<file path="config.mk">
export PLATFORM = ihp-sg13g2
export DESIGN_NAME = medfilt_sched
export DESIGN_NICKNAME = d
export VERILOG_FILES = /design/src/rtl/medfilt_sched.sv
export SDC_FILE = /design/constraint.sdc
export NUM_CORES = 1
export LEC_CHECK = 0
export BUFFER_PORTS_ARGS = -buffer_cell sg13g2_buf_4
export CAP_MARGIN = 20
export CORE_AREA = 18 18 191 194
export CTS_BUF_LIST = sg13g2_buf_4 sg13g2_buf_8
export CTS_CLUSTER_SIZE = 5
export DETAILED_ROUTE_END_ITERATION = 12
export DIE_AREA = 0 0 209 212
export GPL_ROUTABILITY_DRIVEN = 0
export PLACE_DENSITY = 0.89
export SETUP_SLACK_MARGIN = 0.15
export SYNTH_ARGS = -nofsm -noshare
export SYNTH_HDL_FRONTEND = slang
export SYNTH_SLANG_ARGS = --single-unit
</file>
<file path="constraint.sdc">
create_clock -name clock -period 1.33 [get_ports clock]
set_input_delay 0.266 -clock clock [delete_from_list [all_inputs] [get_ports clock]]
set_output_delay 0.266 -clock clock [all_outputs]
set_load 0.02 [all_outputs]
</file>
<file path="src/rtl/medfilt_sched.sv">
// Shares one median-filter core between NCH sample streams. Each accepted sample
// triggers a full replay of that channel's WINDOW-deep history into the core.
module medfilt_sched #(
    parameter int NCH     = 4,
    parameter int WIDTH   = 8,
    parameter int WINDOW  = 5,
    parameter int TIMEOUT = 64,
    localparam int CW     = $clog2(NCH)
) (
    input  logic                 clock,
    input  logic                 reset,
    input  logic [NCH*WIDTH-1:0] in_x,
    input  logic [NCH-1:0]       in_valid,
    output logic [NCH-1:0]       in_ready,
    output logic [WIDTH-1:0]     core_x,
    output logic                 core_dvi,
    input  logic [WIDTH-1:0]     core_med,
    input  logic                 core_dvo,
    output logic [WIDTH-1:0]     out_med,
    output logic [CW-1:0]        out_ch,
    output logic                 out_valid,
    input  logic                 out_ready,
    output logic                 err_timeout
);

    localparam int FW = $clog2(WINDOW + 1);
    localparam int TW = $clog2(TIMEOUT + 1);

    typedef enum logic [1:0] {S_IDLE, S_FEED, S_WAIT, S_DONE} state_t;

    state_t                                   state_q, state_d;
    logic [CW-1:0]                            ptr_q, ptr_d;
    logic [CW-1:0]                            ch_q, ch_d;
    logic [FW-1:0]                            feed_idx_q, feed_idx_d;
    logic [FW-1:0]                            dvo_cnt_q, dvo_cnt_d;
    logic [TW-1:0]                            timer_q, timer_d;
    logic [WIDTH-1:0]                         out_med_q, out_med_d;
    logic [CW-1:0]                            out_ch_q, out_ch_d;
    logic                                     err_q, err_d;
    // Index 0 is the oldest sample, WINDOW-1 the newest.
    logic [NCH-1:0][WINDOW-1:0][WIDTH-1:0]    hist_q, hist_d;

    logic [NCH-1:0][WIDTH-1:0]                in_x_v;
    logic                                     grant_vld;
    logic [CW-1:0]                            grant_ch;
    logic                                     final_dvo;

    assign in_x_v = in_x;

    // Round-robin search starting at the pointer, wrapping modulo NCH.
    always_comb begin
        grant_vld = 1'b0;
        grant_ch  = '0;
        for (int i = 0; i < NCH; i++) begin
            if (!grant_vld && in_valid[(int'(ptr_q) + i) % NCH]) begin
                grant_vld = 1'b1;
                grant_ch  = CW'((int'(ptr_q) + i) % NCH);
            end
        end
    end

    // Reset gating keeps the grant low while reset is held, even with requests pending.
    assign in_ready    = (state_q == S_IDLE && grant_vld && reset) ? (NCH'(1) << grant_ch) : '0;
    assign core_dvi    = (state_q == S_FEED);
    assign core_x      = (state_q == S_FEED) ? hist_q[ch_q][feed_idx_q] : '0;
    assign out_valid   = (state_q == S_DONE);
    assign out_med     = out_med_q;
    assign out_ch      = out_ch_q;
    assign err_timeout = err_q;

    assign final_dvo = core_dvo && (dvo_cnt_q == FW'(WINDOW - 1)) &&
                       (state_q == S_FEED || state_q == S_WAIT);

    always_comb begin
        state_d    = state_q;
        ptr_d      = ptr_q;
        ch_d       = ch_q;
        feed_idx_d = feed_idx_q;
        dvo_cnt_d  = dvo_cnt_q;
        timer_d    = timer_q;
        out_med_d  = out_med_q;
        out_ch_d   = out_ch_q;
        err_d      = err_q;
        hist_d     = hist_q;
        case (state_q)
            S_IDLE: begin
                if (grant_vld) begin
                    for (int i = 0; i < WINDOW - 1; i++)
                        hist_d[grant_ch][i] = hist_q[grant_ch][i + 1];
                    hist_d[grant_ch][WINDOW-1] = in_x_v[grant_ch];
                    ch_d       = grant_ch;
                    ptr_d      = (grant_ch == CW'(NCH - 1)) ? '0 : grant_ch + 1'b1;
                    feed_idx_d = '0;
                    dvo_cnt_d  = '0;
                    state_d    = S_FEED;
                end
            end
            S_FEED: begin
                if (core_dvo) dvo_cnt_d = dvo_cnt_q + 1'b1;
                // A zero-latency core delivers the last median during the final feed cycle.
                if (final_dvo) begin
                    out_med_d = core_med;
                    out_ch_d  = ch_q;
                    state_d   = S_DONE;
                end else if (feed_idx_q == FW'(WINDOW - 1)) begin
                    timer_d = '0;
                    state_d = S_WAIT;
                end else begin
                    feed_idx_d = feed_idx_q + 1'b1;
                end
            end
            S_WAIT: begin
                if (core_dvo) dvo_cnt_d = dvo_cnt_q + 1'b1;
                if (final_dvo) begin
                    out_med_d = core_med;
                    out_ch_d  = ch_q;
                    state_d   = S_DONE;
                end else if (timer_q == TW'(TIMEOUT - 1)) begin
                    err_d   = 1'b1;
                    state_d = S_IDLE;
                end else begin
                    timer_d = timer_q + 1'b1;
                end
            end
            S_DONE: begin
                if (out_ready) state_d = S_IDLE;
            end
            default: state_d = S_IDLE;
        endcase
    end

    always_ff @(posedge clock or negedge reset) begin
        if (!reset) begin
            state_q    <= S_IDLE;
            ptr_q      <= '0;
            ch_q       <= '0;
            feed_idx_q <= '0;
            dvo_cnt_q  <= '0;
            timer_q    <= '0;
            out_med_q  <= '0;
            out_ch_q   <= '0;
            err_q      <= 1'b0;
            hist_q     <= '0;
        end else begin
            state_q    <= state_d;
            ptr_q      <= ptr_d;
            ch_q       <= ch_d;
            feed_idx_q <= feed_idx_d;
            dvo_cnt_q  <= dvo_cnt_d;
            timer_q    <= timer_d;
            out_med_q  <= out_med_d;
            out_ch_q   <= out_ch_d;
            err_q      <= err_d;
            hist_q     <= hist_d;
        end
    end

endmodule

</file>
==> results.sh, run 1 <==
export IMPL_status="finished with violations"
export IMPL_metal2_usage_pct=28.7
export IMPL_worstMarginPinSlew_ns=0.274
export IMPL_root_buffer="buf_8"
export IMPL_wl_metal4_um=3310
export IMPL_dp_slack_ns=-0.181
export IMPL_drt_iter0_drc=571
export IMPL_hold_path_class="in -> reg"
export IMPL_vias=6667
export IMPL_rows=46
export IMPL_startpoint_type="flop"
export IMPL_clock_sinks=190
export IMPL_synth_seq_area_share_pct=57.7
export IMPL_crit_arrival_ns=1.92
export IMPL_swShare_pct=23.9
export IMPL_violations="max-fanout violations, negative setup slack"
export IMPL_initial_core_util_pct=53.8
export IMPL_grt_pass1_vias=6575
export IMPL_finalHoldViolCount=0
export IMPL_grt_overflow_total=0
export IMPL_dp_hpwl_um=21100
export IMPL_p_seq_share_pct=50.5
export IMPL_worst_path_buf_inv=8
export IMPL_cts_tree="done"
export IMPL_busiest_layer="Metal2"
export IMPL_fp_dieW_um=209
export IMPL_antennaDiodeCount=0
export IMPL_nWellTaps=0
export IMPL_rsz0062_at_grt="true"
export IMPL_clkTransAtPathRegs_ns=0.03
export IMPL_final_cells=860
export IMPL_grt_pass1_wl_um=51700
export IMPL_final_nets=908
export IMPL_fmax_mhz=574
export IMPL_wl_per_cell_um=42.8
export IMPL_wl_metal3_um=13900
export IMPL_cpMostUsedCell="buf_1"
export IMPL_mostFrequentLayoutCells="181 x dfrbpq_1, 179 x mux2_1, 82 x buf_8"
export IMPL_viasPerCell=7.75
export IMPL_grt_start_max_net_pins=17
export IMPL_drt_first_pass_iters=4
export IMPL_die_area_um2=44300
export IMPL_cpPeakStageDelay_ns=0.20
export IMPL_fp_coreArea_um2=30000
export IMPL_synthesis_nets=653
export IMPL_drv_fanout=1
export IMPL_setup_ws_ns=-0.413
export IMPL_ys_warn_count=1
export IMPL_grt_use_total_pct=10.3
export IMPL_cp_end_kind="flop"
export IMPL_max_slew_margin_rel_pct=89.1
export IMPL_grt_util_metal3_pct=13.7
export IMPL_cp_top_family="buffers and inverters"
export IMPL_wirelength_um=36800
export IMPL_worstPathCellList="or2_1 -> buf_1 -> buf_2 -> nor2_2 -> buf_1 -> o21ai_1 -> buf_1 -> buf_1 -> buf_2 -> nor2_2 -> buf_8 -> buf_16 -> mux2_1"
export IMPL_worstHoldStart="in_x[1]"
export IMPL_ys_seq_elements=190
export IMPL_area_growth_pct=30.5
export IMPL_max_cap_viol_count=0
export IMPL_use_metal4_pct=0.795
export IMPL_leakage_uw=0.805
export IMPL_critPathLaunch="state_q[1]"
export IMPL_dp_cells=754
export IMPL_cts_buffers=49
export IMPL_layout_drive_gt1_share_pct=30.7
export IMPL_clk_latency_ns=0.31
export IMPL_synth_area_um2=16100
export IMPL_intPower_uw=18500
export IMPL_yosysUniqueCellTypes=33
export IMPL_layout_commonest_cell="dfrbpq_1"
export IMPL_slowest_stage="dfrbpq_2"
export IMPL_wl_metal2_um=19700
export IMPL_p_sw_uw=5820
export IMPL_finalSetupViolCount=178
export IMPL_portBuffers=72
export IMPL_power_frac_comb_pct=31.5
export IMPL_cp_max_fo=7
export IMPL_clockBufferDepth=3
export IMPL_htreeDepth=5
export IMPL_finalCritPeriodShare_pct=131
export IMPL_avgSynthCellArea_um2=26.7
export IMPL_cp_required_ns=1.51
export IMPL_worstSetupPathType="reg -> reg"
export IMPL_antenna_found_initial=0
export IMPL_peakVddDrop_mv=17.7
export IMPL_clkPwrFrac_pct=18.0
export IMPL_drc_errors=0
export IMPL_hold_buffers=0
export IMPL_final_core_util_pct=70.3
export IMPL_r2r_start="state_q[1]"
export IMPL_fp_dieH_um=212
export IMPL_final_max_slew_viol_count=0
export IMPL_synth_cells=605
export IMPL_power_density_nw_per_um2=1160
export IMPL_min_period_ns=1.74
export IMPL_ios=73
export IMPL_drtAntennaViolNets=0
export IMPL_finClkSkew_ns=0.00987
[worst register-to-register path: stages (launching register included)]
cell,delay (ns)
dfrbpq_2,0.20
or2_1,0.16
buf_1,0.10
buf_2,0.10
nor2_2,0.12
buf_1,0.11
o21ai_1,0.06
buf_1,0.08
buf_1,0.07
buf_2,0.10
nor2_2,0.12
buf_8,0.14
buf_16,0.09
mux2_1,0.18
[logic make-up after synthesis]
kind of cell           share of synthesized area, %
flip-flops                                     57.7
AND/OR/NAND/NOR                                5.47
XOR/XNOR                                      0.180
AO/OA/AOI/OAI                                  2.71
buffers and inverters                          4.13
multiplexers                                   29.8
[cell type report]
class	count	area (µm²)
Inverter	14	79.8
Fill cell	1036	8910
Multi-Input combinational cell	363	6290
Timing Repair Buffer	242	4200
Clock inverter	2	10.9
Clock buffer	49	1160
Sequential cell	190	9320
[final timing paths]
| kind | endpoint | slack (ns) | cells after the start |
|---|---|---|---|
| min reg2reg | err_timeout | 0.30 | 1 |
| min in group asynchronous | ch_q[1] | 0.17 | 1 |
| max in group asynchronous | err_timeout | 0.51 | 4 |
| max reg2reg | hist_q[6] | -0.41 | 13 |
| min | hist_q[33] | 0.15 | 2 |
| max | hist_q[6] | -0.41 | 13 |
[power by group through the flow]
| stage | logic, µW | registers (µW) | clock network (µW) |
|---|---|---|---|
| 3_5_place_dp | 6130 | 12200 | 0 |
| 4_1_cts | 7030 | 12100 | 4300 |
| 6_report | 7670 | 12300 | 4390 |
| 5_1_grt | 8010 | 12500 | 4630 |
| 2_1_floorplan | 4580 | 11800 | 0 |
| 3_3_place_gp | 5910 | 12000 | 0 |
[layer usage]
metal / vias up / share of wire [%]
Metal4: 6 / 9.0
Metal1: 2957 / -
Metal5: - / 0.062
Metal2: 3308 / 53
Metal3: 396 / 38
[sequential cells by signal, summed over array words and instances (netlist names)]
register	count
ch_q	2
dvo_cnt_q	3
err_timeout	1
feed_idx_q	3
hist_q	160
out_ch	2
out_med	8
ptr_q	2
state_q	2
timer_q	7
[synthesized netlist by cell type (all sizes together)]
master	n	area, µm²
or2	4	36.3
nand2b	9	87.1
nand4	2	21.8
xor2	2	29.0
a21oi	10	96.2
nand2	28	207
nor3	7	63.5
inv	14	76.2
mux4	41	1560
dfrbpq	190	9310
o21ai	13	118
a22oi	13	141
or4	1	14.5
nor4	4	65.3
a21o	3	38.1
a221oi	3	43.5
nor2b	2	18.1
mux2	179	3250
and3	2	25.4
buf	38	590
and2	6	54.4
nand3	14	127
or3	1	12.7
nor2	19	149
[repair_timing]
item,in CTS,in global routing
endpoints found under the hold margin,0,0
setup endpoints to repair,188,196
setup buffers,35,20
gates resized for setup,95,46
pin swaps,18,36
[through the flow]
stage	hold WS [ns]	power [µW]	instance area [µm²]	TNS [ns]
2_1_floorplan	0.255	16300	16400	-0.0901
3_3_place_gp	0.269	17900	18100	-7.61
3_5_place_dp	0.269	18300	18100	-16.09
4_1_cts	0.134	23500	20600	-5.97
5_1_grt	0.110	25100	21100	-46.41
6_report	0.148	24400	21100	-37.58
Note: power is estimated with default switching activity, not from simulation.
==> run 2, diff against run 1 <==
--- a/config.mk
+++ b/config.mk
@@ -5,15 +5,17 @@
 export SDC_FILE = /design/constraint.sdc
 export NUM_CORES = 1
 export LEC_CHECK = 0
+export ABC_AREA = 0
 export BUFFER_PORTS_ARGS = -buffer_cell sg13g2_buf_4
 export CAP_MARGIN = 20
-export CORE_AREA = 18 18 191 194
+export CORE_AREA = 18 18 217 171
 export CTS_BUF_LIST = sg13g2_buf_4 sg13g2_buf_8
 export CTS_CLUSTER_SIZE = 5
 export DETAILED_ROUTE_END_ITERATION = 12
-export DIE_AREA = 0 0 209 212
+export DIE_AREA = 0 0 235 189
 export GPL_ROUTABILITY_DRIVEN = 0
 export PLACE_DENSITY = 0.89
+export REMOVE_ABC_BUFFERS = 1
 export SETUP_SLACK_MARGIN = 0.15
 export SYNTH_ARGS = -nofsm -noshare
 export SYNTH_HDL_FRONTEND = slang
==> run 2 against run 1 <==
Critical endpoint is now core_x[0]; worst setup slack better by 0.11 ns; non-clock buffer count is 3 lower; the run still ends with max-fanout violations, negative setup slack unresolved; register-to-register slack improved by 0.15 ns; combinational power is 3.7% lower; sequential cell count is the same; global-route usage is 0.55 points lower; utilization is 0.73 points lower; die area is 0.24% higher.
==> results.sh, run 2 (same netlist as run 1, synthesis figures left out) <==
export IMPL_startpoint_type="flop"
export IMPL_p_sw_uw=5620
export IMPL_fp_coreArea_um2=30000
export IMPL_worstSetupPathType="reg -> out"
export IMPL_swShare_pct=23.3
export IMPL_layout_commonest_cell="dfrbpq_1"
export IMPL_power_density_nw_per_um2=1150
export IMPL_worstPathCellList="buf_8 -> buf_16 -> buf_16 -> mux4_1 -> mux2_1 -> nand2_2 -> nand3_1 -> buf_4"
export IMPL_drtAntennaViolNets=0
export IMPL_cts_tree="done"
export IMPL_ios=73
export IMPL_final_nets=905
export IMPL_root_buffer="buf_8"
export IMPL_antennaDiodeCount=0
export IMPL_wl_metal4_um=1830
export IMPL_largest_register="hist_q"
export IMPL_hold_buffers=0
export IMPL_violations="max-fanout violations, negative setup slack"
export IMPL_final_cells=857
export IMPL_cp_end_kind="output port"
export IMPL_fp_dieH_um=189
export IMPL_grt_pass1_wl_um=49700
export IMPL_n_fill_cell=1114
export IMPL_whs_ns=0.142
export IMPL_clk_latency_ns=0.31
export IMPL_die_area_um2=44400
export IMPL_max_slew_margin_rel_pct=90.6
export IMPL_portBuffers=72
export IMPL_hold_path_class="in -> reg"
export IMPL_leakage_uw=0.805
export IMPL_finalSetupViolCount=131
export IMPL_drv_fanout=1
export IMPL_dp_hpwl_um=21600
export IMPL_final_core_util_pct=69.5
export IMPL_crit_arrival_ns=1.37
export IMPL_finalCritPeriodShare_pct=123
export IMPL_antenna_found_initial=0
export IMPL_worstMarginPinSlew_ns=0.236
export IMPL_finalHoldViolCount=0
export IMPL_p_seq_share_pct=51.1
export IMPL_drc_errors=0
export IMPL_cpPeakStageDelay_ns=0.21
export IMPL_viasPerCell=7.24
export IMPL_drt_first_pass_iters=5
export IMPL_mostFrequentLayoutCells="181 x dfrbpq_1, 179 x mux2_1, 86 x buf_8"
export IMPL_nWellTaps=0
export IMPL_rows=40
export IMPL_cpMostUsedCell="buf_16"
export IMPL_wl_metal2_um=18400
export IMPL_r2r_slack_ns=-0.26
export IMPL_cp_required_ns=1.06
export IMPL_initial_core_util_pct=53.7
export IMPL_min_period_ns=1.63
export IMPL_cts_buffers=49
export IMPL_fmax_mhz=612
export IMPL_wl_metal3_um=13900
export IMPL_fp_dieW_um=235
export IMPL_peakVddDrop_mv=18.9
export IMPL_max_cap_viol_count=0
export IMPL_wl_per_cell_um=39.8
export IMPL_area_growth_pct=29.5
export IMPL_intPower_uw=18500
export IMPL_grt_pass1_vias=6425
export IMPL_cp_top_family="buffers and inverters"
export IMPL_clkPwrFrac_pct=18.2
export IMPL_vias=6206
export IMPL_finClkSkew_ns=0.0125
export IMPL_grt_use_total_pct=9.74
export IMPL_largest_reg_flops=160
export IMPL_rsz0062_at_grt="true"
export IMPL_wirelength_um=34100
export IMPL_worst_path_buf_inv=4
export IMPL_layout_drive_gt1_share_pct=31.0
export IMPL_final_max_slew_viol_count=0
export IMPL_slowest_stage="mux4_1"
export IMPL_grt_overflow_total=0
export IMPL_dp_cells=758
export IMPL_drt_iter0_drc=526
export IMPL_power_frac_comb_pct=30.7
export IMPL_htreeDepth=5
export IMPL_clockBufferDepth=3
export IMPL_fin_tns_setup_ns=-17.82
export IMPL_grt_start_max_net_pins=17
export IMPL_clkTransAtPathRegs_ns=0.03
export IMPL_setup_ws_ns=-0.303
export IMPL_cp_max_fo=5
export IMPL_clock_sinks=190
export IMPL_status="finished with violations"
run 2: metal layers:
layer	global-route usage [%]	vias to the layer above	share of wire [%]
Metal1	-	2952	-
Metal2	25.1	2987	54
Metal3	14.5	265	41
Metal4	0.506	2	5.4
Metal5	0	-	0.015
run 2: path summary, 6_finish.rpt:
kind	to	from	depth (start not counted)
worst max-delay path	core_x[0]	ch_q[0]	8
worst min-delay path	hist_q[37]	in_x[5]	2
worst max register to register	hist_q[1]	ptr_q[1]	12
worst min register to register	err_timeout	err_timeout	1
max in group asynchronous	out_med[7]	reset	4
min in group asynchronous	hist_q[68]	reset	2
run 2: repair_timing:
action / CTS / global route
setup buffers: 24 / 24
resized for setup: 70 / 61
pin swaps: 21 / 19
setup endpoints to repair: 181 / 193
gates cloned: 0 / 0
run 2: power by group through the flow:
stage	logic, µW	registers (µW)	clock network (µW)
after global placement	5850	12100	0
after CTS	6690	12200	4340
final	7390	12300	4390
after global routing	7760	12500	4650
after floorplan	4010	12100	0
after detailed placement	6040	12200	0
run 2: through the flow:
| stage | setup WS, ns | total power (µW) | cell area (µm²) |
|---|---|---|---|
| after CTS | -0.299 | 23200 | 20200 |
| after floorplan | -1.29 | 16100 | 15500 |
| after global routing | -0.390 | 24900 | 20900 |
| after global placement | -0.0405 | 17900 | 18100 |
| after detailed placement | -0.129 | 18300 | 18100 |
| final | -0.303 | 24100 | 20900 |
run 2: cell type report:
cell class / instances / area [µm²] / area share, %
Multi-Input combinational cell: 363 / 6290 / 30.1
Inverter: 14 / 81.6 / 0.391
Timing Repair Buffer: 239 / 4030 / 19.3
Sequential cell: 190 / 9320 / 44.6
Clock buffer: 49 / 1160 / 5.53
Clock inverter: 2 / 10.9 / 0.0521
==> run 3, diff against run 2 <==
--- a/config.mk
+++ b/config.mk
@@ -15,6 +15,7 @@
 export DIE_AREA = 0 0 235 189
 export GPL_ROUTABILITY_DRIVEN = 0
 export PLACE_DENSITY = 0.89
+export RECOVER_POWER = 100
 export REMOVE_ABC_BUFFERS = 1
 export SETUP_SLACK_MARGIN = 0.15
 export SYNTH_ARGS = -nofsm -noshare
==> run 3 against run 2 <==
The run still ends with max-fanout violations, negative setup slack unresolved; critical path depth unchanged; combinational power decreased by 1%; die area unchanged; final cell count unchanged; sequential share of layout area increased by 0.32 points; utilization decreased by 0.49 points; fmax decreased by 0.19%; clock power about the same; wire length about the same; worst setup slack got worse by 0.0031 ns; highest routed layer unchanged.
==> results.sh, run 3 (same netlist as run 1, synthesis figures left out) <==
export IMPL_finalSetupViolCount=131
export IMPL_layout_drive_gt1_share_pct=28.0
export IMPL_clkTransAtPathRegs_ns=0.03
export IMPL_initial_core_util_pct=53.7
export IMPL_clock_sinks=190
export IMPL_cp_required_ns=1.06
export IMPL_hold_buffers=0
export IMPL_grt_pass1_wl_um=49700
export IMPL_min_period_ns=1.64
export IMPL_crit_arrival_ns=1.37
export IMPL_worstSetupPathType="reg -> out"
export IMPL_dp_hpwl_um=21600
export IMPL_final_nets=905
export IMPL_antennaDiodeCount=0
export IMPL_r2r_start="ptr_q[1]"
export IMPL_cp_end_kind="output port"
export IMPL_root_buffer="buf_8"
export IMPL_drt_iter0_drc=455
export IMPL_finClkSkew_ns=0.0126
export IMPL_portBuffers=72
export IMPL_dp_cells=758
export IMPL_dp_slack_ns=-0.129
export IMPL_wl_metal3_um=13800
export IMPL_ios=73
export IMPL_setup_ws_ns=-0.306
export IMPL_drtAntennaViolNets=0
export IMPL_wl_metal4_um=1810
export IMPL_layout_commonest_cell="dfrbpq_1"
export IMPL_wirelength_um=34100
export IMPL_clockBufferDepth=3
export IMPL_grt_use_total_pct=9.74
export IMPL_nWellTaps=0
export IMPL_finalPower_uw=24000
export IMPL_peakVddDrop_mv=19.0
export IMPL_final_cells=857
export IMPL_startpoint_type="flop"
export IMPL_cts_tree="done"
export IMPL_max_cap_viol_count=0
export IMPL_wl_metal2_um=18500
export IMPL_grt_pass1_vias=6425
export IMPL_drc_errors=0
export IMPL_rows=40
export IMPL_leakage_uw=0.808
export IMPL_htreeDepth=5
export IMPL_drv_fanout=1
export IMPL_hold_path_class="in -> reg"
export IMPL_fp_dieH_um=189
export IMPL_finalCritPeriodShare_pct=123
export IMPL_critPathLaunch="ch_q[0]"
export IMPL_wl_per_cell_um=39.8
export IMPL_antenna_found_initial=0
export IMPL_die_area_um2=44400
export IMPL_grt_overflow_total=0
export IMPL_max_slew_margin_rel_pct=89.4
export IMPL_fp_dieW_um=235
export IMPL_violations="max-fanout violations, negative setup slack"
export IMPL_vias=6180
export IMPL_fmax_mhz=611
export IMPL_largest_reg_flops=160
export IMPL_finalHoldViolCount=0
export IMPL_rsz0062_at_grt="true"
export IMPL_fp_coreArea_um2=30000
export IMPL_worstHoldStart="in_x[5]"
export IMPL_status="finished with violations"
export IMPL_whs_ns=0.141
export IMPL_area_growth_pct=28.6
export IMPL_cp_max_fo=5
export IMPL_final_max_slew_viol_count=0
export IMPL_largest_register="hist_q"
export IMPL_viasPerCell=7.21
export IMPL_mostFrequentLayoutCells="181 x dfrbpq_1, 179 x mux2_1, 94 x buf_1"
export IMPL_cts_buffers=49
export IMPL_clk_latency_ns=0.31
export IMPL_power_density_nw_per_um2=1160
export IMPL_grt_start_max_net_pins=17
export IMPL_worstMarginPinSlew_ns=0.265
export IMPL_drt_first_pass_iters=5
==> run 3: layer usage <==
| layer | global-route usage (%) | vias up | share of wire (%) |
|---|---|---|---|
| Metal1 | - | 2954 | - |
| Metal2 | 25.1 | 2963 | 54 |
| Metal3 | 14.5 | 260 | 40 |
| Metal4 | 0.506 | 3 | 5.3 |
| Metal5 | 0 | - | 0.032 |
==> run 3: worst paths after layout <==
check                               to  slack, ns  cells past startpoint
max                          core_x[0]      -0.31                      8
max reg2reg                  hist_q[1]      -0.25                     12
min                         hist_q[37]       0.14                      2
max in group asynchronous  hist_q[129]       0.22                      4
min in group asynchronous  hist_q[105]       0.50                      2
min reg2reg                err_timeout       0.28                      1
==> run 3: stage by stage <==
| stage | util [%] | instance area (µm²) | TNS (ns) |
|---|---|---|---|
| after detailed placement | 60.4 | 18100 | -11.26 |
| after floorplan | - | 15500 | -87.54 |
| final | 69.1 | 20700 | -16.76 |
| after global placement | 60.4 | 18100 | -2.19 |
| after CTS | 67.1 | 20200 | -9.04 |
| after global routing | 69.1 | 20700 | -28.38 |
==> run 3: timing repair <==
| item | 4_1_cts | 5_1_grt |
|---|---|---|
| setup buffers | 24 | 24 |
| pin swaps | 21 | 19 |
| resized for setup | 70 | 61 |
| setup endpoints to repair | 181 | 193 |
==> run 3: layout make-up <==
| class | count | area [µm²] |
|---|---|---|
| Clock buffer | 49 | 1160 |
| Clock inverter | 2 | 10.9 |
| Fill cell | 1131 | 9300 |
| Inverter | 14 | 81.6 |
| Multi-Input combinational cell | 363 | 6290 |
| Sequential cell | 190 | 9320 |
| Timing Repair Buffer | 239 | 3890 |
==> run 3: worst max-delay path, stage by stage (launching register included) <==
cell,delay (ns)
dfrbpq_2,0.20
buf_8,0.10
buf_16,0.08
buf_16,0.07
mux4_1,0.21
mux2_1,0.15
nand2_2,0.05
nand3_1,0.09
buf_4,0.11
==> run 3: where the power goes <==
part	internal (µW)	switching (µW)	total (µW)
clock network	2700	1690	4390
logic	4710	2580	7290
registers	11000	1330	12300
total	18400	5600	24000
